`src/rtl/param_seq_detector.sv`:
```
`default_nettype none
// ---------------------------------------------------------------------------
// param_seq_detector : parametrised Moore serial-pattern detector with run-time
//   overlap select, sample enable and a saturating match counter.
//   Optional sticky "found" flag enabled by defining SEQDET_STICKY_EN.
// Revision: 1.0
// ---------------------------------------------------------------------------
module param_seq_detector #(
  parameter int                   SEQ_LEN = 5,
  parameter logic [SEQ_LEN-1:0]   PATTERN = 5'b10110,
  parameter int                   CNT_W   = 8
) (
  input  logic             clk,
  input  logic             rst,
  input  logic             en,
  input  logic             din,
  input  logic             ovl,
  input  logic             clr,
  output logic             dout,
  output logic [CNT_W-1:0] match_cnt,
  output logic             found
);

  // Pattern bit i counted from the MSB (the first bit received).
  function automatic logic pat_bit(input int i);
    logic [SEQ_LEN-1:0] t;
    t = PATTERN >> (SEQ_LEN - 1 - i);
    return t[0];
  endfunction

  // Longest prefix of PATTERN that is a suffix of (first k pattern bits, b).
  function automatic int calc_next(input int k, input logic b);
    int   res;
    logic ok;
    logic sbit;
    res = 0;
    for (int j = 1; j <= k + 1; j++) begin
      ok = 1'b1;
      for (int i = 0; i < j; i++) begin
        sbit = ((k + 1 - j + i) < k) ? pat_bit(k + 1 - j + i) : b;
        if (pat_bit(i) != sbit) ok = 1'b0;
      end
      if (ok) res = j;
    end
    return res;
  endfunction

  // Longest proper prefix of PATTERN that is also its suffix.
  function automatic int calc_fail();
    int   res;
    logic ok;
    res = 0;
    for (int j = 1; j < SEQ_LEN; j++) begin
      ok = 1'b1;
      for (int i = 0; i < j; i++) begin
        if (pat_bit(i) != pat_bit(SEQ_LEN - j + i)) ok = 1'b0;
      end
      if (ok) res = j;
    end
    return res;
  endfunction

  localparam int             SW      = $clog2(SEQ_LEN + 1);
  localparam int             NSLOT   = 1 << SW;
  localparam logic [SW-1:0]  S_IDLE  = '0;
  localparam logic [SW-1:0]  S_MATCH = SW'(SEQ_LEN);
  localparam logic [SW-1:0]  S_FAIL  = SW'(calc_fail());
  localparam logic [CNT_W-1:0] CNT_MAX = {CNT_W{1'b1}};

  logic [SW-1:0] state;
  logic [SW-1:0] next_state;
  logic [SW-1:0] base;
  logic [SW-1:0] trans0 [0:NSLOT-1];
  logic [SW-1:0] trans1 [0:NSLOT-1];
  logic          hit;

  // Elaboration-time transition constants; slots past the last partial state are unused.
  for (genvar k = 0; k < NSLOT; k++) begin : g_trans
    if (k < SEQ_LEN) begin : g_live
      assign trans0[k] = SW'(calc_next(k, 1'b0));
      assign trans1[k] = SW'(calc_next(k, 1'b1));
    end else begin : g_pad
      assign trans0[k] = S_IDLE;
      assign trans1[k] = S_IDLE;
    end
  end

  always_ff @(posedge clk or negedge rst) begin
    if (!rst) state <= S_IDLE;
    else      state <= next_state;
  end

  always_comb begin
    base = state;
    if (state == S_MATCH)     base = ovl ? S_FAIL : S_IDLE;
    else if (state > S_MATCH) base = S_IDLE;
    next_state = state;
    if (en) next_state = din ? trans1[base] : trans0[base];
  end

  always_comb begin
    dout = (state == S_MATCH);
  end

  assign hit = (next_state == S_MATCH) && ((state != S_MATCH) || en);

  always_ff @(posedge clk or negedge rst) begin
    if (!rst)                           match_cnt <= '0;
    else if (clr)                       match_cnt <= '0;
    else if (hit && match_cnt != CNT_MAX) match_cnt <= match_cnt + 1'b1;
  end

`ifdef SEQDET_STICKY_EN
  logic found_q;

  always_ff @(posedge clk or negedge rst) begin
    if (!rst)     found_q <= 1'b0;
    else if (clr) found_q <= 1'b0;
    else if (hit) found_q <= 1'b1;
  end

  assign found = found_q;
`else
  assign found = 1'b0;
`endif

endmodule
`default_nettype wire

```
`config.mk`:
```
export PLATFORM = asap7
export DESIGN_NAME = param_seq_detector
export DESIGN_NICKNAME = d
export VERILOG_FILES = /design/src/rtl/param_seq_detector.sv
export SDC_FILE = /design/constraint.sdc
export NUM_CORES = 1
export LEC_CHECK = 0
export ABC_AREA = 1
export BUFFER_PORTS_ARGS = -buffer_cell BUFx3_ASAP7_75t_R
export CAP_MARGIN = 20
export CORE_MARGIN = 0.5
export CORE_UTILIZATION = 36
export CORNER = BC
export DETAILED_ROUTE_END_ITERATION = 10
export PLACE_DENSITY_LB_ADDON = 0.3
export SLEW_MARGIN = 20
export SYNTH_ARGS = -nofsm -noshare
export SYNTH_HDL_FRONTEND = slang
export SYNTH_SLANG_ARGS = --single-unit
```
`constraint.sdc`:
```
# times in ps, capacitances in fF
create_clock -name clk -period 290 [get_ports clk]
set_clock_uncertainty 20 [all_clocks]
set_input_delay 43.5 -clock clk [delete_from_list [all_inputs] [get_ports clk]]
set_output_delay 43.5 -clock clk [all_outputs]
set_load 1 [all_outputs]
```
==> qor.csv, run 1 <==
metric;value;unit
status;complete, no violations;
Worst setup SP type;flip-flop;
Synth area leader;DFFASRHQNx1;
share of layout cells above drive strength 1;0.2901;
Int Power;0.09830;mW
leak pwr;7.324;nW
drt drc;0;
Final Setup Violations;0;
Power per Cell Area;10350;nW/um^2
worst slack, placed;63.18;ps
Area contributors post-synth;DFFASRHQNx1, NOR2x1, OAI21x1;
sequential share of power;0.371;
max incr delay on CP;54;ps
CTS Buffer Depth;2;
I/O Buffers;14;
Reg2Reg Depth;8;
I/O pin cnt;16;
Max FO, Critical Path;7;
CTS H-tree lvls;1;
Antenna Nets Post-Route;0;
Worst Tran Pin Value;71.90;ps
WL per Instance;1.154;microns
synthesized instance count;102;
Clock power frac;0.228;
worst reg2reg path endpoint;match_cnt[5];
Final Worst Setup Slack;61.64;ps
syn_area_per_cell;0.1266;sq um
gpl congestion;0.4699;
Clock Latency Late Sink;30;ps
area of the core;35.28;sq um
Reg2Reg Setup Slack;62;ps
critical path class;flip-flop to flip-flop;
routed via count;867;
initial drt markers;2;
Sw Share;0.4147;
CTS resizes;0;
fin crit period;228.4;ps
combinational fraction of design power;0.401;
M4 Wirelength;8;microns
Starting Density;0.3661;
Peak VDD IR;2.338;mV
Diodes inserted;0;
synthesized flop and latch total;11;
Worst Path Required;286;ps
Num CTS Buffers;3;
largest net degree at the start of global routing;12;
cell-by-cell trace of the critical path;NOR2x1 -> NAND2x2 -> NOR3x2 -> INVx1 -> NAND3x1 -> OAI21x1 -> NOR2x1 -> NOR2x1;
total power;0.1679;mW
count of cell types in the netlist;21;
final layout net count;138;
CTS sink cnt;11;
Area Overhead vs Synth;25.62;%
DP HPWL;162.1;microns
CTS tree;done;
Final Max Tran Viols;0;
Worst path most repeated cell;NOR2x1;
Clock transition at path regs;16;ps
Die X;6.990;microns
Max Cap Violations;0;
GR Util All Layers;0.05950;
worst reg2reg path startpoint;match_cnt[0];
CP startpoint;match_cnt[0];
worst hold path class;primary input to async pin;
final number of hold-violating endpoints;0;
critical path endpoint category;flip-flop;
clk root buf;BUFx2;
Site Rows;22;
drt first pass iters;2;
Worst setup endpoint;match_cnt[5];
die span in y;6.990;microns
net switching power;0.06964;mW
Slew headroom;0.7753;
routed wl M3;107;microns
setup_tns;0;ps
vias in the first global route;840;
Main synth FF type;DFFASRHQNx1;
vias per cell;4.954;
DRT M2 WL;80;microns
post-synthesis sequential area ratio;0.3228;
die area;48.86;sq um
Total Wirelength;202;microns
ys async rst share;1.000;
Mapped Area;12.92;sq um
critical path data arrival time;225;ps
Yosys top cell area share;0.3228;
RSZ-0062 raised after global routing;no;
yosys warns;1;
CP max-delay cell;DFFASRHQNx1;
first-pass GRT wire length;362;microns
total grt overflow;0;
final worst-path cycle share;0.7875;
fmax;4379;MHz
==> routing by layer <==
| metal | global-route usage | part of all wire | up-vias |
|---|---|---|---|
| M6 | 0 | 0 | 0 |
| M2 | 0.1250 | 0.40 | 472 |
| M5 | 0.02085 | 0.025 | 0 |
| M4 | 0.02131 | 0.040 | 11 |
| M7 | 0 | 0 | - |
| M3 | 0.1227 | 0.53 | 28 |
| M1 | - | - | 356 |
==> logic make-up after synthesis <==
kind of cell | count (synthesis) | share of synthesized area
AO/OA/AOI/OAI | 19 | 0.1670
AND/OR/NAND/NOR | 43 | 0.3397
buffers and inverters | 21 | 0.08916
XOR/XNOR | 6 | 0.07449
flip-flops | 11 | 0.3228
other | 2 | 0.006772
==> final cells by class <==
type	count	area (sq um)
tap	44	1.283
fill	200	19.06
sequential	11	4.170
timing repair buffer	16	1.371
inverter	20	1.079
multi-input combinational	68	7.509
tie	12	0.5249
clock buffer	4	0.2916
==> worst min-delay path by stage <==
| stage | start | end | slack [ps] | depth (start not counted) |
|---|---|---|---|---|
| 2_1_floorplan | rst | match_cnt[0] | 7 | 0 |
| 3_5_place_dp | rst | match_cnt[3] | 28 | 1 |
| 3_3_place_gp | rst | match_cnt[7] | 28 | 1 |
| 6_report | rst | match_cnt[7] | 11 | 3 |
| 4_1_cts | rst | match_cnt[3] | 0.04 | 2 |
| 5_1_grt | rst | match_cnt[3] | 12 | 3 |
==> state kept, by name, summed over array words and instances (netlist names) <==
name and cells:
match_cnt 8, state 3
==> cell usage after synthesis, drive strengths merged (2+ instances only) <==
master and instances:
XOR2 6, INV 20, OAI21 11, NAND3 3
NOR2 29, AOI21 6, AND3 3, AO21 2
NAND2 5, DFFASRHQN 11, NOR3 2
==> stage by stage <==
| step | cell area (sq um) | util | hold WS (ps) | instances |
|---|---|---|---|---|
| 3_5_place_dp | 15.79 | 0.4475 | 27.90 | 169 |
| 6_report | 16.23 | 0.4599 | 11.24 | 175 |
| 3_3_place_gp | 15.79 | 0.4475 | 27.97 | 169 |
| 2_1_floorplan | 13.36 | - | 6.597 | 112 |
| 5_1_grt | 16.23 | 0.4599 | 11.66 | 175 |
| 4_1_cts | 16.15 | 0.4579 | 0.04309 | 174 |
==> worst max-delay path: cells and delay by family, from the launching register on <==
kind,cells,cell delay [ps]
DFF,1,54
and+or+nand+nor,6,94
AOI/OAI and AO/OA,1,31
buffers and inverters,1,14
==> layout by cell type, fill, tap and decap left out <==
cell         instances
AND3x1               3
AO21x1               2
AOI21x1              6
BUFx2                6
BUFx3               14
DFFASRHQNx1         11
INVx1               11
INVx2                6
INVx3                1
INVx4                2
NAND2x1              4
NAND2x2              1
NAND3x1              3
NOR2x1              28
NOR2x2               1
NOR3x1               1
NOR3x2               1
OAI21x1             11
OR4x1                1
TIEHIx1             11
TIELOx1              1
XOR2x2               6
==> power by group through the flow <==
stage / registers (mW) / clock network (mW) / logic [mW]
final: 0.0623 / 0.0383 / 0.0673
after global routing: 0.0629 / 0.0408 / 0.0709
after CTS: 0.0624 / 0.0391 / 0.0676
after detailed placement: 0.0635 / 0 / 0.0670
after global placement: 0.0633 / 0 / 0.0667
after floorplan: 0.0626 / 0 / 0.0524
==> timing repair <==
item                                   CTS  global route
setup buffers                            0             0
endpoints found under the hold margin   11             1
hold buffers                             1             1
(Power assumes the default switching activity.)
==> run 2: changes to the inputs <==
- clock period: 290 -> 190 ps (I/O delays scaled with it)
==> qor.csv, run 2 (synthesized netlist as in run 1, its figures left out) <==
metric;value;unit;change
Antenna Nets Post-Route;0;;unchanged
CTS H-tree lvls;1;;unchanged
filler cell count;200;;unchanged
Clock power frac;0.202;;was 0.228
sequential share of power;0.308;;was 0.371
CTS tree;done;;unchanged
Starting Density;0.3661;;unchanged
Area Overhead vs Synth;44.92;%;was 25.62%
area of the core;35.28;sq um;unchanged
Power per Cell Area;15510;nW/um^2;was 10350 nW/um^2
Die X;6.990;microns;unchanged
GRT M4 Usage;0.01705;;was 0.02131
I/O pin cnt;16;;unchanged
vias in the first global route;978;;was 840
initial drt markers;3;;was 2
FF+latch area;4.170;sq um;unchanged
fmax;4709;MHz;was 4379 MHz
GRT M2 Usage;0.1324;;was 0.1250
DP HPWL;182.8;microns;was 162.1 microns
Clock Latency Late Sink;30;ps;about the same
vias per cell;4.890;;was 4.954
Worst Tran Pin Value;50.07;ps;was 71.90 ps
combinational fraction of design power;0.490;;was 0.401
Peak VDD IR;3.831;mV;was 2.338 mV
commonest non-fill, non-tap cell in the layout;BUFx3;;was NOR2x1
Max FO, Critical Path;7;;unchanged
final layout net count;163;;was 138
Num CTS Buffers;3;;unchanged
Worst Path Required;187;ps;was 286 ps
critical path endpoint category;flip-flop;;unchanged
register name with the most flops;match_cnt;;unchanged
Finished Core Util;0.5306;;was 0.4599
top flop regs;match_cnt x8, state x3;;unchanged
critical path class;flip-flop to flip-flop;;unchanged
GRT Max-Usage Layer;M3;;was M2
WHS;-0.08115;ps;was 11.24 ps
M3 GRT Util;0.1481;;was 0.1227
Clock transition at path regs;16;ps;about the same
status;complete, but fails checks;;was complete, no violations
Final Worst Setup Slack;-22.37;ps;was 61.64 ps
Worst setup SP type;flip-flop;;unchanged
GR Util All Layers;0.06717;;was 0.05950
Int Power;0.1761;mW;was 0.09830 mW
CTS Buffer Depth;2;;unchanged
Sw Share;0.3936;;was 0.4147
gpl congestion;0.4751;;was 0.4699
Slew headroom;0.8435;;was 0.7753
Final Setup Violations;9;;was 0
CTS sink cnt;11;;unchanged
failing checks;hold timing, setup timing;;
multi-input gate area in the final layout;7.582;sq um;was 7.509 sq um
leak pwr;10.01;nW;was 7.324 nW
worst hold path class;primary input to async pin;;unchanged
Diodes inserted;0;;unchanged
die area;48.86;sq um;unchanged
Total Wirelength;233;microns;was 202 microns
critical path data arrival time;209;ps;was 225 ps
clk root buf;BUFx2;;unchanged
WL per Instance;1.165;microns;was 1.154 microns
commonest non-fill, non-tap cells in the layout;BUFx3, NOR2x1, OAI21x1, DFFASRHQNx1, TIEHIx1;;was NOR2x1, BUFx3
Reg2Reg Setup Slack;-22;ps;was 62 ps
die span in y;6.990;microns;unchanged
number of flip-flops in the largest register;8;;unchanged
share of layout cells above drive strength 1;0.4231;;was 0.2901
RSZ-0062 raised after global routing;yes;;was no
Max Cap Violations;0;;unchanged
Site Rows;22;;unchanged
worst reg2reg path startpoint;state[2];;was match_cnt[0]
net switching power;0.1143;mW;was 0.06964 mW
drt drc;0;;unchanged
final number of hold-violating endpoints;1;;was 0
routed via count;978;;was 867
Final Max Tran Viols;0;;unchanged
I/O Buffers;14;;unchanged
worst reg2reg path endpoint;match_cnt[5];;unchanged
largest net degree at the start of global routing;12;;unchanged
total grt overflow;0;;unchanged
drt first pass iters;2;;unchanged
fin crit period;212.4;ps;was 228.4 ps
final worst-path cycle share;1.118;;was 0.7875
Reg2Reg Depth;8;;unchanged
first-pass GRT wire length;407;microns;was 362 microns
run 2: changes by cell type in the layout (fill, tap and decap cells not counted), sizes merged:
cell  delta
BUF     +25
run 2: final cells by class:
cell class | count | share of cell area
Tap cell | 44 | 0.06854
Sequential cell | 11 | 0.2227
Clock buffer | 4 | 0.01558
Tie cell | 12 | 0.02804
Timing Repair Buffer | 41 | 0.2017
Multi-Input combinational cell | 68 | 0.4050
Inverter | 20 | 0.05841
run 2: metrics by stage:
step	power [mW]	cells	area, sq um	setup TNS, ps	setup slack [ps]
finish	0.2904	200	18.72	-168.9	-22.37
global route	0.3001	200	18.72	-211.3	-26.50
CTS	0.2851	198	18.43	-160.7	-20.78
detailed placement	0.2217	188	17.64	-161.8	-20.66
global placement	0.2203	188	17.64	-151.1	-19.22
floorplan	0.1755	112	13.37	-161.2	-20.41
run 2: power by group through the flow:
stage | Combinational, mW | Sequential (mW) | Clock (mW)
after floorplan | 0.0799 | 0.0956 | 0
after detailed placement | 0.129 | 0.0924 | 0
after CTS | 0.136 | 0.0907 | 0.0583
after global routing | 0.149 | 0.0900 | 0.0613
final | 0.142 | 0.0894 | 0.0587
after global placement | 0.128 | 0.0922 | 0
run 2: what timing repair did:
action / in CTS / in global routing
pin swaps: 0 / 4
setup buffers: 3 / 2
resized for setup: 1 / 1
hold buffers: 3 / 0
endpoints found under the hold margin: 12 / 0
setup endpoints to repair: 9 / 9
run 2: worst max path at each step:
| stage | from | to | slack (ps) | depth (start not counted) |
|---|---|---|---|---|
| floorplan | match_cnt[0] | match_cnt[1] | -20 | 8 |
| CTS | state[2] | match_cnt[5] | -21 | 10 |
| finish | state[2] | match_cnt[5] | -22 | 8 |
| global route | state[2] | match_cnt[4] | -27 | 10 |
| detailed placement | state[1] | match_cnt[5] | -21 | 8 |
| global placement | state[1] | match_cnt[5] | -19 | 8 |
run 2: metal layers:
metal  vias up  routed length, microns  part of all wire
M5           0                       7             0.030
M6           0                       0                 0
M7           -                       0                 0
M3          32                     127              0.55
M4          11                      12             0.052
M2         529                      86              0.37
M1         406                       -                 -
run 2: worst max-delay path, stage by stage, from the launching register on:
cell and delay, ps:
DFFASRHQNx1 54, BUFx6f 20, OR4x1 27, AOI21x1 18
NAND3x1 12, OAI21x1 12, BUFx6f 17, NOR2x1 9
NOR2x1 8
==> run 3: changes to the inputs <==
- ABC_AREA: 1 -> unset
- ABC_CLOCK_PERIOD_IN_PS: unset -> 210
- clock period: 190 -> 210 ps (I/O delays scaled with it)
==> qor.csv, run 3 <==
metric;value;unit;change
Power per Cell Area;14130;nW/um^2;was 15510 nW/um^2
Sw Share;0.3714;;was 0.3936
Worst Path Required;159;ps;was 187 ps
Worst Tran Pin Value;44.67;ps;was 50.07 ps
RSZ-0062 raised after global routing;no;;was yes
hold path depth;2;;
drt first pass iters;2;;unchanged
Die X;6.255;microns;was 6.990 microns
Mapped Area;9.944;sq um;was 12.92 sq um
register name with the most flops;match_cnt;;unchanged
share of layout cells above drive strength 1;0.3276;;was 0.4231
final worst-path cycle share;0.9368;;
Slew headroom;0.8604;;was 0.8435
Peak VDD IR;4.882;mV;was 3.831 mV
first-pass GRT wire length;332;microns;was 407 microns
I/O pin cnt;16;;unchanged
combinational fraction of design power;0.363;;was 0.490
GR Util All Layers;0.07131;;was 0.06717
Clock transition at path regs;15;ps;was 16 ps
I/O Buffers;14;;unchanged
area of the core;26.59;sq um;was 35.28 sq um
worst reg2reg path endpoint;match_cnt[3];;was match_cnt[5]
CTS resizes;0;;was 1
post-synthesis sequential area ratio;0.4194;;was 0.3228
commonest non-fill, non-tap cell in the layout;BUFx3;;unchanged
M3 GRT Util;0.1463;;was 0.1481
Diodes inserted;0;;unchanged
Antenna Nets Post-Route;0;;unchanged
die area;39.13;sq um;was 48.86 sq um
worst reg2reg path startpoint;state[2];;unchanged
Num CTS Buffers;3;;unchanged
fin crit period;196.7;ps;
GRT M2 Usage;0.1592;;was 0.1324
worst hold start;en;;
Final Instance Area;13.68;sq um;was 18.72 sq um
gpl congestion;0.4726;;was 0.4751
top flop regs;match_cnt x8, state x3;;unchanged
sequential share of power;0.369;;was 0.308
final number of hold-violating endpoints;0;;was 1
WL per Instance;1.240;microns;was 1.165 microns
Hold EP;state[1];;
final layout net count;123;;was 163
Total Wirelength;191;microns;was 233 microns
syn_area_per_cell;0.1259;sq um;was 0.1266 sq um
CTS H-tree lvls;1;;unchanged
critical path endpoint category;output port;;was flip-flop
DP HPWL;145.5;microns;was 182.8 microns
top post-synthesis cells by count;INVx1, AO21x1, DFFASRHQNx1;;was NOR2x1, DFFASRHQNx1, INVx1, OAI21x1
total grt overflow;0;;unchanged
Main synth FF type;DFFASRHQNx1;;unchanged
Max Cap Violations;0;;unchanged
Starting Density;0.3739;;was 0.3661
initial drt markers;17;;was 3
yosys warns;1;;unchanged
CTS Buffer Depth;2;;unchanged
synthesized flop and latch total;11;;unchanged
worst hold path class;primary input to flip-flop;;was primary input to async pin
CTS tree;done;;unchanged
Final Max Tran Viols;0;;unchanged
Yosys top cell area share;0.4194;;was 0.3228
Reg2Reg Depth;4;;was 8
commonest non-fill, non-tap cells in the layout;BUFx3, INVx1, AO21x1, DFFASRHQNx1, TIEHIx1;;was BUFx3, NOR2x1, OAI21x1, DFFASRHQNx1, TIEHIx1
clk root buf;BUFx2;;unchanged
count of cell types in the netlist;26;;was 21
Final Setup Violations;0;;was 9
number of flip-flops in the largest register;8;;unchanged
net switching power;0.07174;mW;was 0.1143 mW
Site Rows;19;;was 22
Int Power;0.1214;mW;was 0.1761 mW
Area Overhead vs Synth;37.53;%;was 44.92%
routed via count;832;;was 978
setup_tns;0;ps;was -168.9 ps
vias per cell;5.403;;was 4.890
synthesized instance count;79;;was 102
critical path data arrival time;145;ps;was 209 ps
ys async rst share;1.000;;unchanged
CTS sink cnt;11;;unchanged
GRT Max-Usage Layer;M2;;was M3
Synth area leader;DFFASRHQNx1;;unchanged
GRT M4 Usage;0.01510;;was 0.01705
Max FO, Critical Path;6;;was 7
vias in the first global route;808;;was 978
Placed Area;13.02;sq um;was 17.64 sq um
Reg2Reg Setup Slack;20;ps;was -22 ps
Clock power frac;0.268;;was 0.202
die span in y;6.255;microns;was 6.990 microns
drt drc;0;;unchanged
Worst setup SP type;flip-flop;;unchanged
status;complete, no violations;;was complete, but fails checks
fmax;5083;MHz;
most frequent cell after synthesis;INVx1;;was NOR2x1
leak pwr;7.067;nW;was 10.01 nW
Clock Latency Late Sink;29;ps;was 30 ps
largest net degree at the start of global routing;12;;unchanged
critical path class;flip-flop to output port;;was flip-flop to flip-flop
Area contributors post-synth;DFFASRHQNx1, AO21x1, AND3x1;;was DFFASRHQNx1, NOR2x1, OAI21x1
run 3: cell count changes in the layout (fill, tap and decap cells not counted), sizes merged, moves of 4 or more:
cell / delta
NOR2: -25
OR3: +4
INV: -6
XOR2: -6
BUF: -15
AOI21: -5
AND3: +5
AO21: +9
OAI21: -9
run 3: cells by family (layout without fill, tap and decap cells):
group | after synthesis | in the layout | share of synthesized area
buf+inv | 17 | 44 | 0.09238
other cells | 2 | 12 | 0.008798
simple gates | 29 | 29 | 0.2757
flops | 11 | 11 | 0.4194
compound gates | 20 | 20 | 0.2038
run 3: per-stage QoR:
| stage | hold WS (ps) | utilization | setup slack, ps | std cells | total power, mW |
|---|---|---|---|---|---|
| 6_report | 1.959 | 0.5143 | 13.27 | 154 | 0.1932 |
| 5_1_grt | 0.5149 | 0.5143 | 5.641 | 154 | 0.2029 |
| 4_1_cts | 1.005 | 0.5143 | 12.79 | 154 | 0.1945 |
| 3_5_place_dp | 16.05 | 0.4896 | 24.56 | 145 | 0.1401 |
| 3_3_place_gp | 16.04 | 0.4896 | 26.86 | 145 | 0.1391 |
| 2_1_floorplan | -5.404 | - | 20.52 | 89 | 0.1166 |
run 3: how the worst max path moves through the flow:
stage | start | to | cells past startpoint
2_1_floorplan | match_cnt[3] | match_cnt[7] | 5
3_3_place_gp | state[2] | match_cnt[3] | 4
3_5_place_dp | state[2] | match_cnt[3] | 4
4_1_cts | state[0] | dout | 4
5_1_grt | state[0] | dout | 4
6_report | state[0] | dout | 4
run 3: timing repair:
item,CTS,global route
hold endpoints to repair,13,0
hold buffers,5,0
setup buffers,0,0
run 3: worst max-delay path, stage by stage (launching register included):
cell and delay, ps:
DFFASRHQNx1 52, INVx1 14, BUFx3 18, AND3x1 19
BUFx3 13
run 3: area by class of cell:
type	count	area, sq um
tie cells	12	0.5249
clock buffers	4	0.2916
well taps	38	1.108
inverters	14	0.6124
flip-flops and latches	11	4.170
repair buffers	26	2.202
fillers	157	12.92
multi-input cells	49	4.768
run 3: power by group through the flow:
stage	Sequential (mW)	Combinational, mW	Clock (mW)
after floorplan	0.0740	0.0426	0
after global placement	0.0727	0.0665	0
after detailed placement	0.0727	0.0674	0
after CTS	0.0714	0.0699	0.0533
after global routing	0.0726	0.0740	0.0563
final	0.0713	0.0701	0.0518
run 3: layer usage:
layer	vias up	wire (microns)
M3	52	98
M4	9	14
M6	0	0
M1	335	-
M2	436	72
M7	-	0
M5	0	5
